This design was run with modified .lib files in place of the original ASAP7 PDK's. Gate delays, capacitances and power were changed (see the excerpt below), so these are not the results of the original ASAP7. The PDK's .lef, .gds and wire RC files are unchanged.

$ cat src/rtl/rf_read_req_scheduler.sv
// Request FIFO and bank read scheduler for the 4-bank single-ported register file.
// Optional macro RFSCHED_CONFLICT_CNT_EN adds a saturating head-stall counter output.

module rf_sched_bank_port #(
    parameter int ROW_W  = 3,
    parameter int OCID_W = 3
) (
    input  logic              clk,
    input  logic              rst,
    input  logic              iss1,
    input  logic              iss2,
    input  logic [ROW_W-1:0]  row1,
    input  logic [ROW_W-1:0]  row2,
    input  logic [OCID_W-1:0] ocid1,
    input  logic [OCID_W-1:0] ocid2,
    output logic              rd_en,
    output logic [ROW_W-1:0]  rd_row,
    output logic              tag_valid,
    output logic [OCID_W-1:0] tag_ocid
);
    assign rd_en  = iss1 | iss2;
    assign rd_row = iss1 ? row1 : (iss2 ? row2 : '0);

    // Tag trails the read by one cycle so it lines up with RF data.
    always_ff @(posedge clk) begin
        if (rst) begin
            tag_valid <= 1'b0;
            tag_ocid  <= '0;
        end else begin
            tag_valid <= rd_en;
            tag_ocid  <= iss1 ? ocid1 : (iss2 ? ocid2 : '0);
        end
    end
endmodule

module rf_read_req_scheduler #(
    parameter int FIFO_DEPTH = 4,
    parameter int ROW_W      = 3,
    parameter int OCID_W     = 3
) (
    input  logic                  clk,
    input  logic                  rst,
    input  logic                  Valid_RAU_ReqFIFO,
    input  logic                  Src1_Valid,
    input  logic [1:0]            Src1_Phy_Bank_ID,
    input  logic [ROW_W-1:0]      Src1_Phy_Row_ID,
    input  logic [OCID_W-1:0]     Src1_OCID_RAU_OC,
    input  logic                  Src2_Valid,
    input  logic [1:0]            Src2_Phy_Bank_ID,
    input  logic [ROW_W-1:0]      Src2_Phy_Row_ID,
    input  logic [OCID_W-1:0]     Src2_OCID_RAU_OC,
    input  logic                  ReqFIFO_2op_EN,
    input  logic                  WriteValid,
    input  logic [1:0]            WriteBank,
    output logic                  Full_ReqFIFO_RAU,
    output logic [3:0]            RdEn_RF,
    output logic [4*ROW_W-1:0]    RdRow_RF,
    output logic [3:0]            TagValid_OC,
`ifdef RFSCHED_CONFLICT_CNT_EN
    output logic [4*OCID_W-1:0]   TagOCID_OC,
    output logic [15:0]           ConflictCnt_RF
`else
    output logic [4*OCID_W-1:0]   TagOCID_OC
`endif
);
    localparam int PTR_W = $clog2(FIFO_DEPTH);
    localparam int CNT_W = PTR_W + 1;

    typedef struct packed {
        logic              v;
        logic [1:0]        bank;
        logic [ROW_W-1:0]  row;
        logic [OCID_W-1:0] ocid;
    } opnd_t;

    typedef struct packed {
        opnd_t s1;
        opnd_t s2;
        logic  two_op;
    } req_t;

    typedef enum logic [1:0] {IDLE, ISSUE, SECOND} state_t;

    req_t             mem [FIFO_DEPTH];
    req_t             in_req, head;
    logic [PTR_W-1:0] wr_ptr, rd_ptr;
    logic [CNT_W-1:0] count, count_nxt;
    logic             push, pop, serve;
    logic             d1, d2, d1_nxt, d2_nxt;
    logic             blk1, blk2, iss1, iss2;
    state_t           state_q, state_nxt;

    logic [3:0][ROW_W-1:0]  rd_row_b;
    logic [3:0][OCID_W-1:0] tag_ocid_b;

    always_comb begin
        in_req         = '0;
        in_req.s1.v    = Src1_Valid;
        in_req.s1.bank = Src1_Phy_Bank_ID;
        in_req.s1.row  = Src1_Phy_Row_ID;
        in_req.s1.ocid = Src1_OCID_RAU_OC;
        in_req.s2.v    = Src2_Valid;
        in_req.s2.bank = Src2_Phy_Bank_ID;
        in_req.s2.row  = Src2_Phy_Row_ID;
        in_req.s2.ocid = Src2_OCID_RAU_OC;
        in_req.two_op  = ReqFIFO_2op_EN;
    end

    assign Full_ReqFIFO_RAU = (count == CNT_W'(FIFO_DEPTH));
    assign push      = Valid_RAU_ReqFIFO & (Src1_Valid | Src2_Valid) & ~Full_ReqFIFO_RAU;
    assign head      = mem[rd_ptr];
    assign count_nxt = count + CNT_W'(push) - CNT_W'(pop);

    always_ff @(posedge clk) begin
        if (push) mem[wr_ptr] <= in_req;
    end

    always_ff @(posedge clk) begin
        if (rst) begin
            wr_ptr <= '0;
            rd_ptr <= '0;
            count  <= '0;
        end else begin
            if (push) wr_ptr <= wr_ptr + PTR_W'(1);
            if (pop)  rd_ptr <= rd_ptr + PTR_W'(1);
            count <= count_nxt;
        end
    end

    // FSM: state register
    always_ff @(posedge clk) begin
        if (rst) state_q <= IDLE;
        else     state_q <= state_nxt;
    end

    // FSM: next state
    always_comb begin
        state_nxt = state_q;
        case (state_q)
            IDLE:          if (count_nxt != '0) state_nxt = ISSUE;
            ISSUE, SECOND: state_nxt = pop ? ((count_nxt != '0) ? ISSUE : IDLE) : SECOND;
            default:       state_nxt = IDLE;
        endcase
    end

    // FSM: outputs. CDB write wins the bank; a same-bank pair holds src2 until src1 is done.
    always_comb begin
        serve  = (state_q != IDLE);
        blk1   = WriteValid & (WriteBank == head.s1.bank);
        blk2   = WriteValid & (WriteBank == head.s2.bank);
        iss1   = serve & head.s1.v & ~d1 & ~blk1;
        iss2   = serve & head.s2.v & ~d2 & ~blk2 & ~(head.two_op & ~d1);
        d1_nxt = d1 | ~head.s1.v | iss1;
        d2_nxt = d2 | ~head.s2.v | iss2;
        pop    = serve & d1_nxt & d2_nxt;
    end

    always_ff @(posedge clk) begin
        if (rst || pop) begin
            d1 <= 1'b0;
            d2 <= 1'b0;
        end else if (serve) begin
            d1 <= d1_nxt;
            d2 <= d2_nxt;
        end
    end

    for (genvar b = 0; b < 4; b++) begin : g_bank
        rf_sched_bank_port #(.ROW_W(ROW_W), .OCID_W(OCID_W)) u_port (
            .clk       (clk),
            .rst       (rst),
            .iss1      (iss1 && (head.s1.bank == 2'(b))),
            .iss2      (iss2 && (head.s2.bank == 2'(b))),
            .row1      (head.s1.row),
            .row2      (head.s2.row),
            .ocid1     (head.s1.ocid),
            .ocid2     (head.s2.ocid),
            .rd_en     (RdEn_RF[b]),
            .rd_row    (rd_row_b[b]),
            .tag_valid (TagValid_OC[b]),
            .tag_ocid  (tag_ocid_b[b])
        );
    end

    assign RdRow_RF   = rd_row_b;
    assign TagOCID_OC = tag_ocid_b;

`ifdef RFSCHED_CONFLICT_CNT_EN
    logic        stall;
    logic [15:0] conflict_cnt;

    assign stall = serve & ((head.s1.v & ~d1 & ~iss1) | (head.s2.v & ~d2 & ~iss2));

    always_ff @(posedge clk) begin
        if (rst)                                   conflict_cnt <= '0;
        else if (stall && conflict_cnt != 16'hFFFF) conflict_cnt <= conflict_cnt + 16'd1;
    end

    assign ConflictCnt_RF = conflict_cnt;
`endif
endmodule

$ cat config.mk
export PLATFORM = asap7
export DESIGN_NAME = rf_read_req_scheduler
export DESIGN_NICKNAME = d
export VERILOG_FILES = /design/src/rtl/rf_read_req_scheduler.sv
export SDC_FILE = /design/constraint.sdc
export NUM_CORES = 1
export LEC_CHECK = 0
export BUFFER_PORTS_ARGS = -buffer_cell BUFx2_ASAP7_75t_R
export CAP_MARGIN = 30
export CORE_UTILIZATION = 55
export CORNER = TC
export CTS_BUF_LIST = BUFx4_ASAP7_75t_R
export CTS_CLUSTER_DIAMETER = 20
export DETAILED_ROUTE_END_ITERATION = 12
export PLACE_DENSITY = 0.9
export SYNTH_ARGS = -nofsm -noshare
export SYNTH_HDL_FRONTEND = slang
export SYNTH_SLANG_ARGS = --single-unit
export TC_NLDM_LIB_FILES = /design/modified/asap7sc7p5t_AO_RVT_TT_nldm_211120.lib /design/modified/asap7sc7p5t_INVBUF_RVT_TT_nldm_220122.lib /design/modified/asap7sc7p5t_OA_RVT_TT_nldm_211120.lib /design/modified/asap7sc7p5t_SIMPLE_RVT_TT_nldm_211120.lib /design/modified/asap7sc7p5t_SEQ_RVT_TT_nldm_220123.lib
$ cat constraint.sdc
# times in ps, capacitances in fF
create_clock -name clk -period 630 [get_ports clk]
set_input_delay 31.5 -clock clk [delete_from_list [all_inputs] [get_ports clk]]
set_output_delay 31.5 -clock clk [all_outputs]
set_load 1 [all_outputs]
$ cat asap7_excerpts/config.mk
# Excerpt of asap7/config.mk
# A value set with ?= is a default, which the design's own settings replace.
export DONT_USE_CELLS          = *x1p*_ASAP7* *xp*_ASAP7*
export DONT_USE_CELLS          += SDF* ICG*
export MIN_ROUTING_LAYER       ?= M2
export MIN_CLK_ROUTING_LAYER   ?= M4
export MAX_ROUTING_LAYER       ?= M7
$ cat asap7_excerpts/tech.lef
# Excerpt of asap7/lef/asap7_tech_1x_201209.lef
LAYER M1
  TYPE ROUTING ;
  DIRECTION VERTICAL ;
  PITCH 0.036 ;
  WIDTH 0.018 ;
END M1
LAYER M2
  TYPE ROUTING ;
  DIRECTION HORIZONTAL ;
  WIDTH 0.018 ;
  PITCH 0.045 0.036 ;
END M2
LAYER M3
  TYPE ROUTING ;
  DIRECTION VERTICAL ;
  PITCH 0.036 ;
  WIDTH 0.018 ;
END M3
LAYER M4
  TYPE ROUTING ;
  DIRECTION HORIZONTAL ;
  PITCH 0.048 ;
  WIDTH 0.024 ;
END M4
LAYER M5
  TYPE ROUTING ;
  DIRECTION VERTICAL ;
  PITCH 0.048 ;
  WIDTH 0.024 ;
END M5
LAYER M6
  TYPE ROUTING ;
  DIRECTION HORIZONTAL ;
  PITCH 0.064 ;
  WIDTH 0.032 ;
END M6
LAYER M7
  TYPE ROUTING ;
  DIRECTION VERTICAL ;
  PITCH 0.064 ;
  WIDTH 0.032 ;
  TYPE ROUTING ;
  DIRECTION VERTICAL ;
END M7
# Excerpt of asap7/lef/asap7sc7p5t_28_R_1x_220121a.lef
SITE asap7sc7p5t
  CLASS CORE ;
  SIZE 0.054 BY 0.270 ;
END asap7sc7p5t
$ cat asap7_excerpts/setRC.tcl
# Excerpt of asap7/setRC.tcl
# Resistance in kohm and capacitance in fF, per um of wire. Final timing uses extracted values instead.
set_layer_rc -layer M2 -resistance 4.62311E-02 -capacitance 1.84542E-01
set_layer_rc -layer M3 -resistance 3.63251E-02 -capacitance 1.53955E-01
set_layer_rc -layer M4 -resistance 2.03083E-02 -capacitance 1.89434E-01
set_layer_rc -layer M5 -resistance 1.93005E-02 -capacitance 1.71593E-01
set_layer_rc -layer M6 -resistance 1.18619E-02 -capacitance 1.76146E-01
set_layer_rc -layer M7 -resistance 1.25311E-02 -capacitance 1.47030E-01
set_wire_rc -signal -resistance 3.23151E-02 -capacitance 1.73323E-01
set_wire_rc -clock -resistance 5.13971E-02 -capacitance 1.44549E-01
$ cat asap7_excerpts/modified/cells.lib
/* Modified .lib (not the original ASAP7 values) */
/* An excerpt, not the whole library; the values are the modified ones that the flow read. It holds,
   for a selection of cell families, the type with the most total area after synthesis (run 1). It
   also covers part of the worst setup path after layout (run 1). Delay tables are given for some
   arcs of that path, cut to the rows and columns near its slews and loads. Where several tables fit
   an arc's edges, the slowest sets its delay; tables that set no delay on this path are left out.
   The other tables are samples, cut to their first index points. Units and nominal conditions, the
   same in each file, are given once. Everything else is left out. */
/* /design/modified/asap7sc7p5t_AO_RVT_TT_nldm_211120.lib (modified) */
library (asap7sc7p5t_AO_RVT_TT_nldm_211120) {
  delay_model : table_lookup;
  capacitive_load_unit (1,ff);
  leakage_power_unit : "1pW";
  time_unit : "1ps";
  voltage_unit : "1V";
  input_threshold_pct_fall : 50;
  input_threshold_pct_rise : 50;
  nom_voltage : 0.7;
  output_threshold_pct_fall : 50;
  output_threshold_pct_rise : 50;
  slew_lower_threshold_pct_fall : 10;
  slew_lower_threshold_pct_rise : 10;
  slew_upper_threshold_pct_fall : 90;
  slew_upper_threshold_pct_rise : 90;
  lu_table_template (delay_template_7x7_x1) {
    variable_1 : input_net_transition;
    variable_2 : total_output_net_capacitance;
  }
  power_lut_template (power_template_7x7_x1) {
    variable_1 : input_transition_time;
    variable_2 : total_output_net_capacitance;
  }
  cell (AO21x1_ASAP7_75t_R) {
    area : 0.08748;
    leakage_power () {
      value : 75.2265;
    }
    pin (Y) {
      direction : output;
      function : "(A1 * A2) + (B)";
      internal_power () {
        related_pin : "B";
        when : "(!A1 * !A2)";
        rise_power (power_template_7x7_x1) {
          index_1 ("5, 10");
          index_2 ("0.72, 1.44, 2.88");
          values ( \
            "0.124319, 0.129305, 0.133387", \
            "0.119202, 0.123907, 0.128139" \
          );
        }
      }
    }
    pin (A1) {
      direction : input;
      capacitance : 0.644989;
    }
    pin (A2) {
      direction : input;
      capacitance : 0.661223;
    }
    pin (B) {
      direction : input;
      capacitance : 0.662055;
    }
  }
  cell (AO21x2_ASAP7_75t_R) {
    area : 0.10206;
    pin (Y) {
      direction : output;
      function : "(A1 * A2) + (B)";
      timing () {
        related_pin : "B";
        timing_sense : positive_unate;
        timing_type : combinational;
        when : "(!A1 * A2)";
        cell_rise (delay_template_7x7_x1) {
          index_1 ("5, 10, 20");
          index_2 ("1.44, 2.88");
          values ( \
            "26.2631, 31.7712", \
            "29.3116, 34.8462", \
            "34.7637, 40.254" \
          );
        }
      }
    }
    pin (A1) {
      direction : input;
      capacitance : 0.645353;
    }
    pin (A2) {
      direction : input;
      capacitance : 0.663288;
    }
    pin (B) {
      direction : input;
      capacitance : 0.664037;
    }
  }
}
/* /design/modified/asap7sc7p5t_INVBUF_RVT_TT_nldm_220122.lib (modified) */
library (asap7sc7p5t_INVBUF_RVT_TT_nldm_211120) {
  lu_table_template (delay_template_7x7_x1) {
    variable_1 : input_net_transition;
    variable_2 : total_output_net_capacitance;
  }
  cell (BUFx2_ASAP7_75t_R) {
    area : 0.0729;
    leakage_power () {
      value : 77.7628;
    }
    pin (Y) {
      direction : output;
      function : "A";
    }
    pin (A) {
      direction : input;
      capacitance : 0.496879;
    }
  }
  cell (BUFx3_ASAP7_75t_R) {
    area : 0.08748;
    pin (Y) {
      direction : output;
      function : "A";
      timing () {
        related_pin : "A";
        timing_sense : positive_unate;
        timing_type : combinational;
        cell_fall (delay_template_7x7_x1) {
          index_1 ("20, 40, 80");
          index_2 ("1.44, 2.88");
          values ( \
            "21.3618, 23.5093", \
            "27.3817, 29.6409", \
            "35.6979, 38.1284" \
          );
        }
      }
    }
    pin (A) {
      direction : input;
      capacitance : 0.585519;
    }
  }
  cell (INVx1_ASAP7_75t_R) {
    area : 0.04374;
    leakage_power () {
      value : 32.7416;
    }
    pin (Y) {
      direction : output;
      function : "!A";
      timing () {
        related_pin : "A";
        timing_sense : negative_unate;
        timing_type : combinational;
        cell_rise (delay_template_7x7_x1) {
          index_1 ("5, 10");
          index_2 ("0.72, 1.44");
          values ( \
            "11.5349, 16.4349", \
            "14.5279, 19.3986" \
          );
        }
      }
    }
    pin (A) {
      direction : input;
      capacitance : 0.818305;
    }
  }
}
/* /design/modified/asap7sc7p5t_OA_RVT_TT_nldm_211120.lib (modified) */
library (asap7sc7p5t_OA_RVT_TT_nldm_211120) {
  lu_table_template (delay_template_7x7_x1) {
    variable_1 : input_net_transition;
    variable_2 : total_output_net_capacitance;
  }
  cell (OA211x2_ASAP7_75t_R) {
    area : 0.11664;
    leakage_power () {
      value : 63.3784;
    }
    pin (Y) {
      direction : output;
      function : "(A1 * B * C) + (A2 * B * C)";
      timing () {
        related_pin : "B";
        timing_sense : positive_unate;
        timing_type : combinational;
        when : "(A1 * A2 * C)";
        cell_fall (delay_template_7x7_x1) {
          index_1 ("10, 20");
          index_2 ("1.44, 2.88");
          values ( \
            "53.043, 58.8645", \
            "57.7956, 63.589" \
          );
        }
      }
    }
    pin (A1) {
      direction : input;
      capacitance : 0.453926;
    }
    pin (A2) {
      direction : input;
      capacitance : 0.480724;
    }
    pin (B) {
      direction : input;
      capacitance : 0.366245;
    }
    pin (C) {
      direction : input;
      capacitance : 0.376142;
    }
  }
}
/* /design/modified/asap7sc7p5t_SIMPLE_RVT_TT_nldm_211120.lib (modified) */
library (asap7sc7p5t_SIMPLE_RVT_TT_nldm_211120) {
  lu_table_template (delay_template_7x7_x1) {
    variable_1 : input_net_transition;
    variable_2 : total_output_net_capacitance;
  }
  power_lut_template (power_template_7x7_x1) {
    variable_1 : input_transition_time;
    variable_2 : total_output_net_capacitance;
  }
  cell (AND2x2_ASAP7_75t_R) {
    area : 0.08748;
    leakage_power () {
      value : 85.378;
    }
    pin (Y) {
      direction : output;
      function : "(A * B)";
      timing () {
        related_pin : "A";
        timing_sense : positive_unate;
        timing_type : combinational;
        cell_rise (delay_template_7x7_x1) {
          index_1 ("5, 10, 20");
          index_2 ("1.44, 2.88");
          values ( \
            "22.9573, 27.1906", \
            "24.3883, 28.6088", \
            "27.1157, 31.329" \
          );
        }
      }
    }
    pin (A) {
      direction : input;
      capacitance : 0.584824;
    }
    pin (B) {
      direction : input;
      capacitance : 0.63685;
    }
  }
  cell (FAx1_ASAP7_75t_R) {
    area : 0.20412;
    leakage_power () {
      value : 125.192;
    }
    pin (CON) {
      direction : output;
      function : "(!A * !B) + (!A * !CI) + (!B * !CI)";
      timing () {
        related_pin : "CI";
        timing_sense : negative_unate;
        timing_type : combinational;
        when : "(A * !B)";
        cell_fall (delay_template_7x7_x1) {
          index_1 ("10, 20, 40, 80");
          index_2 ("0.72, 1.44");
          values ( \
            "19.8841, 25.2854", \
            "23.7955, 29.2309", \
            "30.7964, 37.3954", \
            "40.2275, 48.823" \
          );
        }
      }
    }
    pin (SN) {
      direction : output;
      function : "(A * B * !CI) + (A * !B * CI) + (!A * B * CI) + (!A * !B * !CI)";
    }
    pin (A) {
      direction : input;
      capacitance : 2.21062;
    }
    pin (B) {
      direction : input;
      capacitance : 2.41602;
    }
    pin (CI) {
      direction : input;
      capacitance : 1.8083;
    }
  }
  cell (NAND2x1_ASAP7_75t_R) {
    area : 0.08748;
    leakage_power () {
      value : 57.4784;
    }
    pin (Y) {
      direction : output;
      function : "(!A) + (!B)";
      timing () {
        related_pin : "B";
        timing_sense : negative_unate;
        timing_type : combinational;
        cell_fall (delay_template_7x7_x1) {
          index_1 ("10, 20");
          index_2 ("0.72, 1.44");
          values ( \
            "8.9581, 11.302", \
            "11.2374, 14.4197" \
          );
        }
      }
    }
    pin (A) {
      direction : input;
      capacitance : 1.27734;
    }
    pin (B) {
      direction : input;
      capacitance : 1.27753;
    }
  }
  cell (NOR2x1_ASAP7_75t_R) {
    area : 0.08748;
    leakage_power () {
      value : 58.2646;
    }
    pin (Y) {
      direction : output;
      function : "(!A * !B)";
      timing () {
        related_pin : "A";
        timing_sense : negative_unate;
        timing_type : combinational;
        cell_rise (delay_template_7x7_x1) {
          index_1 ("5, 10");
          index_2 ("0.72, 1.44");
          values ( \
            "11.4902, 14.9637", \
            "13.3517, 16.8526" \
          );
        }
      }
      internal_power () {
        related_pin : "B";
        rise_power (power_template_7x7_x1) {
          index_1 ("5, 10, 20");
          index_2 ("0.72, 1.44, 2.88");
          values ( \
            "0.155095, 0.158135, 0.160319", \
            "0.150178, 0.154855, 0.156152", \
            "0.146802, 0.149294, 0.152063" \
          );
        }
      }
    }
    pin (A) {
      direction : input;
      capacitance : 1.04141;
    }
    pin (B) {
      direction : input;
      capacitance : 1.05787;
    }
  }
  cell (OR2x2_ASAP7_75t_R) {
    area : 0.08748;
    leakage_power () {
      value : 61.5763;
    }
    pin (Y) {
      direction : output;
      function : "(A) + (B)";
    }
    pin (A) {
      direction : input;
      capacitance : 0.699269;
    }
    pin (B) {
      direction : input;
      capacitance : 0.718654;
    }
  }
  cell (OR3x1_ASAP7_75t_R) {
    area : 0.08748;
    pin (Y) {
      direction : output;
      function : "(A) + (B) + (C)";
      timing () {
        related_pin : "C";
        timing_sense : positive_unate;
        timing_type : combinational;
        cell_fall (delay_template_7x7_x1) {
          index_1 ("20, 40, 80");
          index_2 ("0.72, 1.44, 2.88");
          values ( \
            "32.409, 36.1445, 42.3071", \
            "36.2444, 40.0167, 46.222", \
            "41.7362, 45.6688, 52.0895" \
          );
        }
      }
    }
    pin (A) {
      direction : input;
      capacitance : 0.816282;
    }
    pin (B) {
      direction : input;
      capacitance : 0.763226;
    }
    pin (C) {
      direction : input;
      capacitance : 0.76362;
    }
  }
  cell (XNOR2x2_ASAP7_75t_R) {
    area : 0.16038;
    leakage_power () {
      value : 104.076;
    }
    pin (Y) {
      direction : output;
      function : "(A * B) + (!A * !B)";
      timing () {
        related_pin : "A";
        timing_sense : negative_unate;
        timing_type : combinational;
        when : "!B";
        cell_fall (delay_template_7x7_x1) {
          index_1 ("10, 20");
          index_2 ("1.44, 2.88");
          values ( \
            "40.0394, 44.1424", \
            "43.5493, 47.635" \
          );
        }
      }
    }
    pin (A) {
      direction : input;
      capacitance : 0.953202;
    }
    pin (B) {
      direction : input;
      capacitance : 0.921541;
    }
  }
}
/* /design/modified/asap7sc7p5t_SEQ_RVT_TT_nldm_220123.lib (modified) */
library (asap7sc7p5t_SEQ_RVT_TT_nldm_220123) {
  lu_table_template (delay_template_7x7) {
    variable_1 : input_net_transition;
    variable_2 : total_output_net_capacitance;
  }
  power_lut_template (passive_power_template_7x1) {
    variable_1 : input_transition_time;
  }
  cell (DFFHQNx1_ASAP7_75t_R) {
    area : 0.2916;
    leakage_power () {
      value : 176.897;
    }
    pin (QN) {
      direction : output;
      function : "IQN";
    }
    pin (CLK) {
      direction : input;
      capacitance : 0.455747;
      internal_power () {
        when : "(!D * !QN)";
        fall_power (passive_power_template_7x1) {
          index_1 ("5, 10");
          values ( \
            "0.476285, 0.473436" \
          );
        }
      }
    }
    pin (D) {
      direction : input;
      capacitance : 0.536469;
    }
    ff (IQN,IQNN) {
      clocked_on : "CLK";
      next_state : "!D";
    }
  }
  cell (DFFHQNx3_ASAP7_75t_R) {
    area : 0.32076;
    pin (QN) {
      direction : output;
      function : "IQN";
      timing () {
        related_pin : "CLK";
        timing_sense : non_unate;
        timing_type : rising_edge;
        cell_rise (delay_template_7x7) {
          index_1 ("10, 20, 40");
          index_2 ("2.88, 5.76");
          values ( \
            "87.6488, 97.459", \
            "91.8989, 101.73", \
            "99.0866, 108.909" \
          );
        }
      }
    }
    pin (CLK) {
      direction : input;
      capacitance : 0.456252;
    }
    pin (D) {
      direction : input;
      capacitance : 0.536333;
    }
    ff (IQN,IQNN) {
      clocked_on : "CLK";
      next_state : "!D";
    }
  }
}
(results with the modified .lib)
-- Word level (Yosys, flattened, before mapping)
Memories as Yosys holds them, arrays and structs flattened. A register that Yosys moved wholly into a read port is not among the register bits.
Cells that the tools add are included.
- flip-flop bits (word level): 27
- memory bits (writable): 76
- bits of input ports: 25
- word-level logic and storage cells: 101
- memories: 1
- memory list (name ; depth ; width ; rd ports ; clocked after Yosys merged registers in ; wr ports ; RTL line ; text):
    mem ; 4 ; 19 ; 1 ; 1 ; 1 ; 84 ; req_t mem [FIFO_DEPTH];
- add/sub/neg operators: 4
- eq/ne operators: 12
- muxes and demuxes: 24
- bitwise operators: 31
- reduce and logical (&&, ||, !) cells: 15
- operator list (cell ; number):
    $mux 3 ; 16
    $and 1x1->1 ; 14
    $eq 2x2->1 const B ; 5
    $or 1x1->1 ; 9
    $logic_and 1x1->1 ; 8
    $mux 2 ; 4
    $not 1->1 ; 8
    $eq 2x1->1 const B ; 3
    $logic_not 2->1 ; 3
    $add 2x1->2 const B ; 2
    $eq 2x2->1 ; 2
    $pmux 2 s2 ; 1
    $add 3x1->3 ; 1
    $eq 3x3->1 const B ; 1
    $mux 1 ; 3
    $reduce_bool 3->1 ; 1
    $sub 3x1->3 ; 1
    $ne 2x2->1 const B ; 1
    $reduce_bool 2->1 ; 1
    $reduce_or 2->1 ; 1
    $logic_or 1x1->1 ; 1

-- Longest topological paths before layout
Gate-level depths: netlist (run 1).
- depth in word-level cells: 12
- mapped depth: 16
- gate-level depth less buffers: 13

-- Cells and area by module
Synthesis (run 1) repeated with hierarchy kept, for this count alone.
- cells, all modules: 604
- area, all modules: 76.676 sq um
- modules (own cells, without submodules) (module ; instances ; cells each ; area each (sq um)):
    rf_read_req_scheduler ; 1 ; 488 ; 62.504
    rf_sched_bank_port ; 4 ; 29 ; 3.543

-- Least setup slack after synthesis (run 1)
OpenSTA, ideal clock, no wires.
- path type: register to register
- start: reg with a tool-made name
- end: reg state_q[0]
- setup time: 27.2 ps
- arrival: 668.8 ps
- data required time: 602.8 ps
- slack: -66.0 ps
- stages on the path, launching flop included: 15
- buffers on the path: 1
- path through: DFFHQNx1 -> INVx5 -> AO211x2 -> AO21x1 -> AO32x1 -> BUFx6f -> AO21x2 -> AND3x1 -> OA21x2 -> FAx1 -> XOR2x2 -> XNOR2x2 -> NAND2x1 -> OA211x2 -> AO21x2
- RTL lines (item ; RTL line ; text):
    end signal, assigned ; 133 ; else state_q <= state_nxt;
    end, declared ; 91 ; state_t state_q, state_nxt;

-- Cells and area after synthesis (run 1), for the excerpt's cell types
- cells by type (library cell ; number ; area (sq um)):
    DFFHQNx1 ; 105 ; 30.618
    AO21x1 ; 89 ; 7.786
    NOR2x1 ; 81 ; 7.086
    OA211x2 ; 30 ; 3.499
    NAND2x1 ; 33 ; 2.887
    BUFx2 ; 38 ; 2.770
    INVx1 ; 55 ; 2.406
    AND2x2 ; 19 ; 1.662
    OR2x2 ; 13 ; 1.137
    XNOR2x2 ; 4 ; 0.642
    OR3x1 ; 4 ; 0.350
    AO21x2 ; 3 ; 0.306
    FAx1 ; 1 ; 0.204
    BUFx3 ; 2 ; 0.175
    types not in the excerpt (21) ; 109 ; 14.536
    total ; 586 ; 76.064

-- Worst setup path after layout (run 1), arc by arc
Extracted parasitics: loads include the wires, and delays are computed at the effective capacitance, not at the whole load.
- path type: register to register
- launch clock arrival: 62.7 ps
- arcs (library cell ; timing arc ; edge in and out ; input wire delay (ps) ; input transition (ps) ; fanout ; load (fF) ; arc delay (ps) ; output arrival (ps)):
    DFFHQNx3 ; CLK -> QN ; rise -> rise ; 0.0 ; 27.8 ; 4 ; 3.75 ; 97.6 ; 160.3
    BUFx6f ; A -> Y ; rise -> rise ; 0.1 ; 41.4 ; 7 ; 5.65 ; 26.4 ; 186.8
    BUFx6f ; A -> Y ; rise -> rise ; 0.3 ; 13.3 ; 7 ; 5.78 ; 19.0 ; 206.1
    NAND2x1 ; B -> Y ; rise -> fall ; 0.9 ; 13.0 ; 1 ; 0.72 ; 9.6 ; 216.6
    OA211x2 ; B -> Y ; fall -> fall ; 0.1 ; 13.8 ; 3 ; 2.54 ; 59.2 ; 275.9
    OR3x1 ; C -> Y ; fall -> fall ; 0.3 ; 27.9 ; 1 ; 0.62 ; 33.4 ; 309.5
    AO32x1 ; B1 -> Y ; fall -> fall ; 0.0 ; 11.7 ; 2 ; 1.59 ; 57.3 ; 366.9
    BUFx3 ; A -> Y ; fall -> fall ; 0.2 ; 29.9 ; 2 ; 1.77 ; 24.8 ; 391.9
    OAI21x1 ; A1 -> Y ; fall -> rise ; 0.1 ; 9.1 ; 2 ; 1.45 ; 20.8 ; 412.8
    OA21x2 ; A2 -> Y ; rise -> rise ; 0.1 ; 37.2 ; 1 ; 0.84 ; 40.5 ; 453.5
    OA21x2 ; A2 -> Y ; rise -> rise ; 0.1 ; 14.5 ; 1 ; 1.89 ; 35.2 ; 488.8
    FAx1 ; CI -> CON ; rise -> fall ; 0.1 ; 21.5 ; 1 ; 0.98 ; 26.3 ; 515.2
    XOR2x2 ; A -> Y ; fall -> rise ; 0.1 ; 42.4 ; 1 ; 1.00 ; 46.9 ; 562.2
    XNOR2x2 ; A -> Y ; rise -> fall ; 0.1 ; 13.1 ; 2 ; 2.11 ; 42.9 ; 605.2
    NAND2x1 ; B -> Y ; fall -> rise ; 0.2 ; 16.6 ; 2 ; 1.19 ; 15.8 ; 621.2
    OA211x2 ; A2 -> Y ; rise -> rise ; 0.1 ; 37.4 ; 1 ; 0.85 ; 47.8 ; 669.1
    AO21x2 ; B -> Y ; rise -> rise ; 0.1 ; 17.1 ; 1 ; 0.57 ; 29.9 ; 699.0
- arrival: 699.1 ps
- data required time: 678.8 ps
- slack: -20.3 ps

(results with the modified .lib)
==> metrics.txt, run 1 <==
Largest delay share family, worst path=compound AO/OA/AOI/OAI gates; worst-path cell chain=BUFx6f > BUFx6f > NAND2x1 > OA211x2 > OR3x1 > AO32x1 > BUFx3 > OAI21x1 > OA21x2 > OA21x2 > FAx1 > XOR2x2 > XNOR2x2 > NAND2x1 > OA211x2 > AO21x2; combinational share of power=a little over half; most common cell in the netlist=DFFHQNx1; Fin Clk Skew=around 6.9 ps; post-synthesis cell type count=35; remaining antenna violation count=0; Initial Util=a little under three fifths; largest family of logic cells by synthesized area=compound AO/OA/AOI/OAI gates; clk slew on worst S/H paths=30 ps; initial drt markers=~180; CTS H-tree lvls=3; RSZ-0062 raised after global routing=yes; count of pins over their slew limit=0; post-place setup slack=-47.3 ps; Compound-Gate Fraction of Synth Area=27.7%; Adder-Cell Fraction of Synth Area=0.268%; Area Overhead vs Synth=15.9%; Net Sw Frac=38.2%; Flop pwr share=about 36%; Worst slew margin=between 30% and 40%; vias in the first global route=about 4900; worst slew pin tran=220 ps; Max Fclk=about 1.5 GHz; Mapped Nets=612; Post-DP HPWL=between 1000 and 1500 um; total congestion overflow=0; most frequent cells after synthesis=DFFHQNx1, AO21x1, NOR2x1; Max-cap violations=0; CTS buffer count=9; sw power=approximately 0.00038 W; CTS tree=built; Pwr Density=around 11000 nW/um^2; # IOs=58; Multi-input gate area=between 30 and 40 sq um; largest cells by area after synthesis=DFFHQNx1, AO21x1, NOR2x1; final setup fails=1; routability cong.=0.554; worst min-delay path category=in2reg; area leader, netlist=DFFHQNx1; maximum root-to-sink buffer count=2; share of the synthesized area in the top cell type=about two fifths; crit share post-route=103%; row cnt=43; CP Data Arrival Time=between 600 and 700 ps; core area=roughly 140 sq um; fraction of layout cells with a size suffix above 1=40.9%; outcome=finished, violations left; Die X=between 10 and 15 um; critical path's slowest cell=DFFHQNx3; CP Max Fanout=7; Storage cell area=30.6 sq um; die height=between 10 and 15 um; Async SR Flop Fraction=0%; Post-Syn Area per Cell=0.130 sq um; WL/cell=about 1.8 um; Critical Path RT=roughly 680 ps; Buf+Inv Stages, Crit Path=3; DR pass1 iterations=4; CTS Root Cell=BUFx4; main flop type after synthesis=DFFHQNx1; Pleak=about 50 nW; die area=about 190 sq um; WS Path Type=reg2reg; Seq/Total Area, Yosys=about two fifths; largest net degree at the start of global routing=40; Mapped Cells=586; vias=approximately 5300; r2r setup slk=-20 ps; final WL=approximately 1400 um; fill count=603; Finished Core Util=64.8%; maximum vdd drop=3.52 mV; clock sink count=about 110; vias per cell=between 6 and 7; Worst-Skew Late Latency=around 65 ps; Final nets=roughly 720; Tmin final=~650 ps; Startpoint Class=register; Synth warnings=1; Ant. Diodes=0; final hold vios=0; first-pass GRT wire length=~2200 um; setup ws final=-20.3 ps; Simple-Gate Fraction of Synth Area=between 20% and 30%; crit end category=register; Int Pwr=0.000614 W; failing checks=setup timing; Tot Pwr=0.000993 W; #FFs+latches synth=105; Syn Std Cell Area=~76 sq um; Residual DRC=0; Slowest Stage Delay on Critical Path=slightly below 100 ps; clock share of power=between 10 and 15%; PortBufs=57; GRT Util Overall=8.83%; xor/xnor share of the synthesized area=under 10%
## cell type report
type	instances	share of cell area [%]
Clock inverter	6	0.496
Multi-Input combinational cell	379	44.2
Inverter	57	2.93
Sequential cell	105	34.8
Timing Repair Buffer	143	13.7
Tap cell	86	2.85
Clock buffer	9	1.04
## flip-flops by register name, summed over array words and instances (netlist names), named ones only
| signal | flops |
|---|---|
| d2 | 1 |
| state_q | 2 |
| g_bank.u_port.tag_valid | 4 |
| wr_ptr | 2 |
| mem | 76 |
| g_bank.u_port.tag_ocid | 12 |
| count | 3 |
| rd_ptr | 2 |
| d1 | 1 |
## cell families after synthesis
logic type | after synthesis
compound gates | 194
xor+xnor | 5
fa+ha+maj | 1
buf+inv | 102
flops | 105
simple gates | 179
## routing by layer
layer  part of all wire [%]  GRT usage, %  wire, um
M5                      3.1          3.20        43
M2                       38          19.6       524
M4                      8.6          1.64       119
M7                        0             0         0
M3                       50          18.5       694
M6                        0             0         0
## worst min-delay path, cell delays in order
cell    delay, ps
BUFx2          14
BUFx2          20
AO21x1         35
## placed cells by master (no fill, tap or decap), drive strengths merged, types with 10 or more instances in the layout
| cell type | n |
|---|---|
| OA21 | 21 |
| BUF | 152 |
| OA211 | 30 |
| NAND2 | 33 |
| AND3 | 13 |
| INV | 63 |
| AO21 | 92 |
| AO22 | 24 |
| OR2 | 13 |
| OAI21 | 10 |
| DFFHQN | 105 |
| AND2 | 20 |
| NOR2 | 84 |
## timing repair
| action | CTS | global route |
|---|---|---|
| setup endpoints to repair | 1 | 11 |
| endpoints found under the hold margin | 39 | 10 |
| pin swaps | 14 | 10 |
| resized for setup | 9 | 2 |
| setup buffers | 10 | 13 |
| hold buffers | 16 | 6 |
## power groups by stage
stage	sequential, W	clock [W]	combinational [W]
floorplan	0.000360	0	0.000414
global placement	0.000364	0	0.000489
detailed placement	0.000365	0	0.000498
CTS	0.000358	0.000103	0.000520
global route	0.000363	0.000108	0.000555
finish	0.000358	0.000102	0.000533
## final timing paths
check	cells after the start	startpoint	end
worst max-delay path	16	register	state_q[0]$_SDFFE_PP0P_
worst min-delay path	3	Src2_OCID_RAU_OC[1]	mem[3][2]$_DFFE_PP_
worst max register to register	16	register	state_q[0]$_SDFFE_PP0P_
worst min register to register	1	d2$_SDFFE_PP0P_	d2$_SDFFE_PP0P_
## stage by stage
stage / hold WS, ps / TNS [ps] / cell area, sq um / std cells
after detailed placement: 57.6 / -47.3 / 82.8 / 725
after global routing: 12.6 / -46.3 / 88.1 / 785
after CTS: 0.135 / -21.8 / 86.5 / 766
final: 15.0 / -20.3 / 88.1 / 785
after global placement: 57.1 / -37.7 / 82.8 / 725
after floorplan: 49.7 / -52.5 / 76.1 / 586
Note: power is estimated with default switching activity, not from simulation.
==> run 2: changes to the inputs <==
- CAP_MARGIN: 30 -> not set
- PLACE_DENSITY: 0.9 -> 0.82
(results with the modified .lib)
==> metrics.txt, run 2 (same netlist as run 1, synthesis figures left out) <==
outcome=finished, violations left; failing checks=setup timing; Worst R2R Path Depth=15; routability cong.=about 0.54; total congestion overflow=0; row cnt=43; count of pins over their slew limit=0; largest reg by FF count=mem; clk slew on worst S/H paths=28 ps; critical hold path startpoint=rst; Final nets=713; CP Max Fanout=16; first-pass GRT wire length=roughly 2200 um; CP Data Arrival Time=between 700 and 800 ps; die area=189 sq um; Ant. Diodes=0; CTS buffer count=9; final hold vios=0; Max-cap violations=0; Initial Util=between 50% and 60%; worst min-delay path category=in2reg; crit end category=register; final setup fails=1; # IOs=58; reg2reg end=state_q[0]$_SDFFE_PP0P_; Largest delay share family, worst path=compound AO/OA/AOI/OAI gates; maximum vdd drop=between 3 and 4 mV; final WL=about 1400 um; Tmin final=approximately 650 ps; biggest regs=mem x76, g_bank.u_port.tag_ocid x12, g_bank.u_port.tag_valid x4; Residual DRC=0; WS Path Type=reg2reg; Buf+Inv Stages, Crit Path=2; Placed Cells=between 700 and 800; Tot Pwr=just under 0.001 W; setup ws final=-18.8 ps; Max Fclk=between 1.5 and 2 GHz; critical path's slowest cell=DFFHQNx3; initial drt markers=between 90 and 100; clock sink count=between 100 and 150; Critical Path RT=around 690 ps; Pleak=49.3 nW; final non-filler cell total=777; fraction of layout cells with a size suffix above 1=between 40% and 50%; most common cell after layout, fill and taps aside=DFFHQNx1; Worst-Skew Late Latency=roughly 64 ps; crit share post-route=103%; Die X=about 14 um; vias=about 5300; hold path depth=3; worst-path cell chain=BUFx6f > BUFx6f > NAND2x1 > OA211x2 > AO21x1 > AOI211x1 > AO21x2 > AND3x2 > OA21x2 > FAx1 > XOR2x2 > XNOR2x2 > NAND2x1 > OA211x2 > AO21x2; vias per cell=6.76; max FFs per register=76; Area Overhead vs Synth=14.7%; largest net degree at the start of global routing=40; maximum root-to-sink buffer count=2; CTS Root Cell=BUFx4; vias in the first global route=between 4000 and 5000; Fin Clk Skew=between 4 and 5 ps; Worst slew margin=31.4%; remaining antenna violation count=0; GRT Util Overall=a little under a tenth; r2r setup slk=-19 ps; Pwr Density=~11000 nW/um^2; WL/cell=about 1.8 um; RSZ-0062 raised after global routing=yes; Hold EP=d2$_SDFFE_PP0P_; DR pass1 iterations=7; Post-DP HPWL=1000 um; core area=136 sq um; most frequent cells in the layout=DFFHQNx1, AO21x1, NOR2x1; Slowest Stage Delay on Critical Path=approximately 99 ps; CTS tree=built; Startpoint Class=register; PortBufs=57; worst slew pin tran=approximately 220 ps; CTS H-tree lvls=3; die height=around 14 um
[run 2: worst max-delay path by stage]
stage | start | end | slack [ps] | depth (start not counted)
after floorplan | register | state_q[0]$_SDFFE_PP0P_ | -53 | 15
after global placement | register | state_q[0]$_SDFFE_PP0P_ | -38 | 16
after detailed placement | register | state_q[0]$_SDFFE_PP0P_ | -49 | 15
after CTS | register | state_q[0]$_SDFFE_PP0P_ | -16 | 15
after global routing | register | state_q[0]$_SDFFE_PP0P_ | -35 | 15
final | register | state_q[0]$_SDFFE_PP0P_ | -19 | 15
[run 2: per-layer routing]
metal	vias to the layer above	wire length (um)	track usage (%)
M2	2783	549	20.6
M1	2157	-	-
M7	-	0	0
M3	284	674	18.2
M5	0	34	2.98
M6	0	0	0
M4	28	128	2.22
[run 2: what timing repair did]
| action | in CTS | in global routing |
|---|---|---|
| endpoints found under the setup margin | 1 | 10 |
| pin swaps | 17 | 8 |
| hold endpoints to repair | 48 | 13 |
| setup buffers | 9 | 12 |
| gates resized for setup | 10 | 1 |
| gates cloned | 0 | 0 |
| hold buffers | 16 | 4 |
[run 2: layout make-up]
type                    count  area [sq um]
clock buffers              10          1.02
inverters                  57          2.60
well taps                  86          2.51
clock inverters             5         0.335
repair buffers            135          11.1
fillers                   659          48.8
flip-flops and latches    105          30.6
multi-input cells         379          39.0
[run 2: power breakdown]
group	internal, W	switching, W
combinational	0.000283	0.000244
clock	0.0000402	0.0000621
sequential	0.000287	0.0000709
[run 2: metrics by stage]
step | hold WS (ps) | setup WS [ps] | instance area, sq um | TNS [ps] | utilization [%]
after floorplan | 49.7 | -52.5 | 76.1 | -52.5 | -
after global placement | 56.9 | -37.9 | 82.6 | -37.9 | 60.7
after detailed placement | 58.3 | -48.5 | 82.6 | -48.5 | 60.7
after CTS | 0.163 | -16.1 | 86.2 | -16.3 | 63.3
after global routing | 0.529 | -35.4 | 87.2 | -35.4 | 64.1
final | 2.30 | -18.8 | 87.2 | -18.8 | 64.1
[run 2: worst min-delay path, delay by kind of cell]
kind	cells	cell delay [ps]
compound gates	1	19
buf+inv	2	34
==> run 3: changes to the inputs <==
- CORE_UTILIZATION: 55 -> 47
- PLACE_DENSITY: 0.82 -> 0.7
- clock period: 630 -> 700 ps (I/O delays scaled with it)
(results with the modified .lib)
==> metrics.txt, run 3 (same netlist as run 1, synthesis figures left out) <==
# IOs=between 50 and 60; first-pass GRT wire length=approximately 2200 um; Ant. Diodes=0; hold path depth=3; Slowest Stage Delay on Critical Path=around 100 ps; Startpoint Class=register; Post-DP HPWL=slightly above 1000 um; max FFs per register=76; hold_ws=a little under 4 ps; Resize count post-CTS=0; Tmin final=686 ps; core area=158 sq um; worst slew pin tran=225 ps; M4 wire length=124 um; crit share post-route=a little over nine tenths; Worst-Skew Late Latency=approximately 65 ps; vias per cell=between 6 and 7; CTS Root Cell=BUFx4; routability cong.=~0.53; Fin Clk Skew=approximately 5.1 ps; clk slew on worst S/H paths=28 ps; post-route cell area=around 84 sq um; Final nets=just under 700; largest net degree at the start of global routing=40; initial drt markers=114; die height=14.7 um; Critical Path RT=approximately 750 ps; most common cell after layout, fill and taps aside=DFFHQNx1; GRT Util Overall=about 8.0%; Max-cap violations=0; Area Overhead vs Synth=10.3%; maximum root-to-sink buffer count=2; Initial Util=approximately half; wire length on M2=565 um; CTS H-tree lvls=3; remaining antenna violation count=0; Buf+Inv Stages, Crit Path=3; total congestion overflow=0; PortBufs=57; setup ws final=14.4 ps; final hold vios=0; final WL=approximately 1400 um; WS Path Type=reg2reg; clock sink count=around 110; DR pass1 iterations=4; vias in the first global route=~4600; vias=4962; most frequent cells in the layout=DFFHQNx1, AO21x1, NOR2x1; Pwr Density=~10000 nW/um^2; count of pins over their slew limit=0; Worst slew margin=approximately 30%; final setup fails=0; Residual DRC=0; r2r setup slk=between 10 and 15 ps; Pleak=about 46 nW; fraction of layout cells with a size suffix above 1=between 30 and 40%; crit end category=register; Largest delay share family, worst path=compound AO/OA/AOI/OAI gates; M3 wire len=roughly 640 um; largest reg by FF count=mem; maximum vdd drop=approximately 2.2 mV; WL/cell=approximately 1.8 um; outcome=complete, no violations; CTS tree=built; worst min-delay path category=in2reg; Max Fclk=around 1.5 GHz; Worst path depth=15; CP Data Arrival Time=approximately 730 ps; biggest regs=mem x76, g_bank.u_port.tag_ocid x12, g_bank.u_port.tag_valid x4; post-place setup slack=-29.7 ps; CTS buffer count=9; Die X=approximately 15 um; row cnt=46; Finished Core Util=a little over half; Worst R2R Path Depth=15; worst-path cell chain=BUFx6f > INVx5 > BUFx6f > AO211x2 > OA21x2 > AO32x1 > AO21x2 > AND3x1 > OA21x2 > FAx1 > XOR2x2 > XNOR2x2 > NAND2x1 > OA211x2 > AO21x2; fill count=819; DP Area=just over 80 sq um; CP Max Fanout=13; critical path's slowest cell=DFFHQNx3; die area=roughly 220 sq um
-- run 3: worst paths after layout --
check,to,from
max reg2reg,state_q[0]$_SDFFE_PP0P_,register
min,count[2]$_SDFF_PP0_,rst
max,state_q[0]$_SDFFE_PP0P_,register
min reg2reg,d2$_SDFFE_PP0P_,d2$_SDFFE_PP0P_
-- run 3: power by group --
part | internal, W | total [W] | switching, W
clock | 0.0000339 | 0.0000922 | 0.0000583
combinational | 0.000224 | 0.000432 | 0.000209
sequential | 0.000258 | 0.000323 | 0.0000646
total | 0.000516 | 0.000848 | 0.000332
-- run 3: layout make-up --
type / instances / area [sq um] / area share [%]
inverters: 57 / 2.58 / 3.08
multi-input cells: 379 / 39.0 / 46.5
clock inverters: 6 / 0.423 / 0.504
repair buffers: 96 / 7.63 / 9.09
flip-flops and latches: 105 / 30.6 / 36.5
clock buffers: 9 / 0.919 / 1.10
well taps: 92 / 2.68 / 3.20
-- run 3: worst reg2reg max path, stage delays in order, from the launching register on --
cell	delay, ps
DFFHQNx3	104
BUFx6f	29
INVx5	15
BUFx6f	26
AO211x2	52
OA21x2	33
AO32x1	59
AO21x2	65
AND3x1	41
OA21x2	41
FAx1	27
XOR2x2	49
XNOR2x2	45
NAND2x1	17
OA211x2	40
AO21x2	29
-- run 3: layer usage --
metal | vias up | global-route usage, % | part of all wire (%)
M7 | - | 0 | 0
M6 | 0 | 0 | 0
M5 | 0 | 2.70 | 2.3
M4 | 29 | 2.54 | 9.1
M3 | 206 | 15.3 | 47
M2 | 2648 | 18.6 | 42
M1 | 2079 | - | -
-- run 3: what timing repair did --
| item | in CTS | in global routing |
|---|---|---|
| gates cloned | 0 | 0 |
| setup buffers | 5 | 2 |
| hold buffers | 3 | 13 |
| endpoints found under the hold margin | 6 | 28 |
| setup endpoints to repair | 1 | 1 |
| pin swaps | 1 | 2 |
-- run 3: per-stage QoR --
stage               std cells  total power, W  setup TNS, ps
floorplan                 586        0.000697              0
CTS                       729        0.000844              0
global route              744        0.000882          -1.73
detailed placement        706        0.000744          -29.7
finish                    744        0.000848              0
global placement          706        0.000738          -17.0
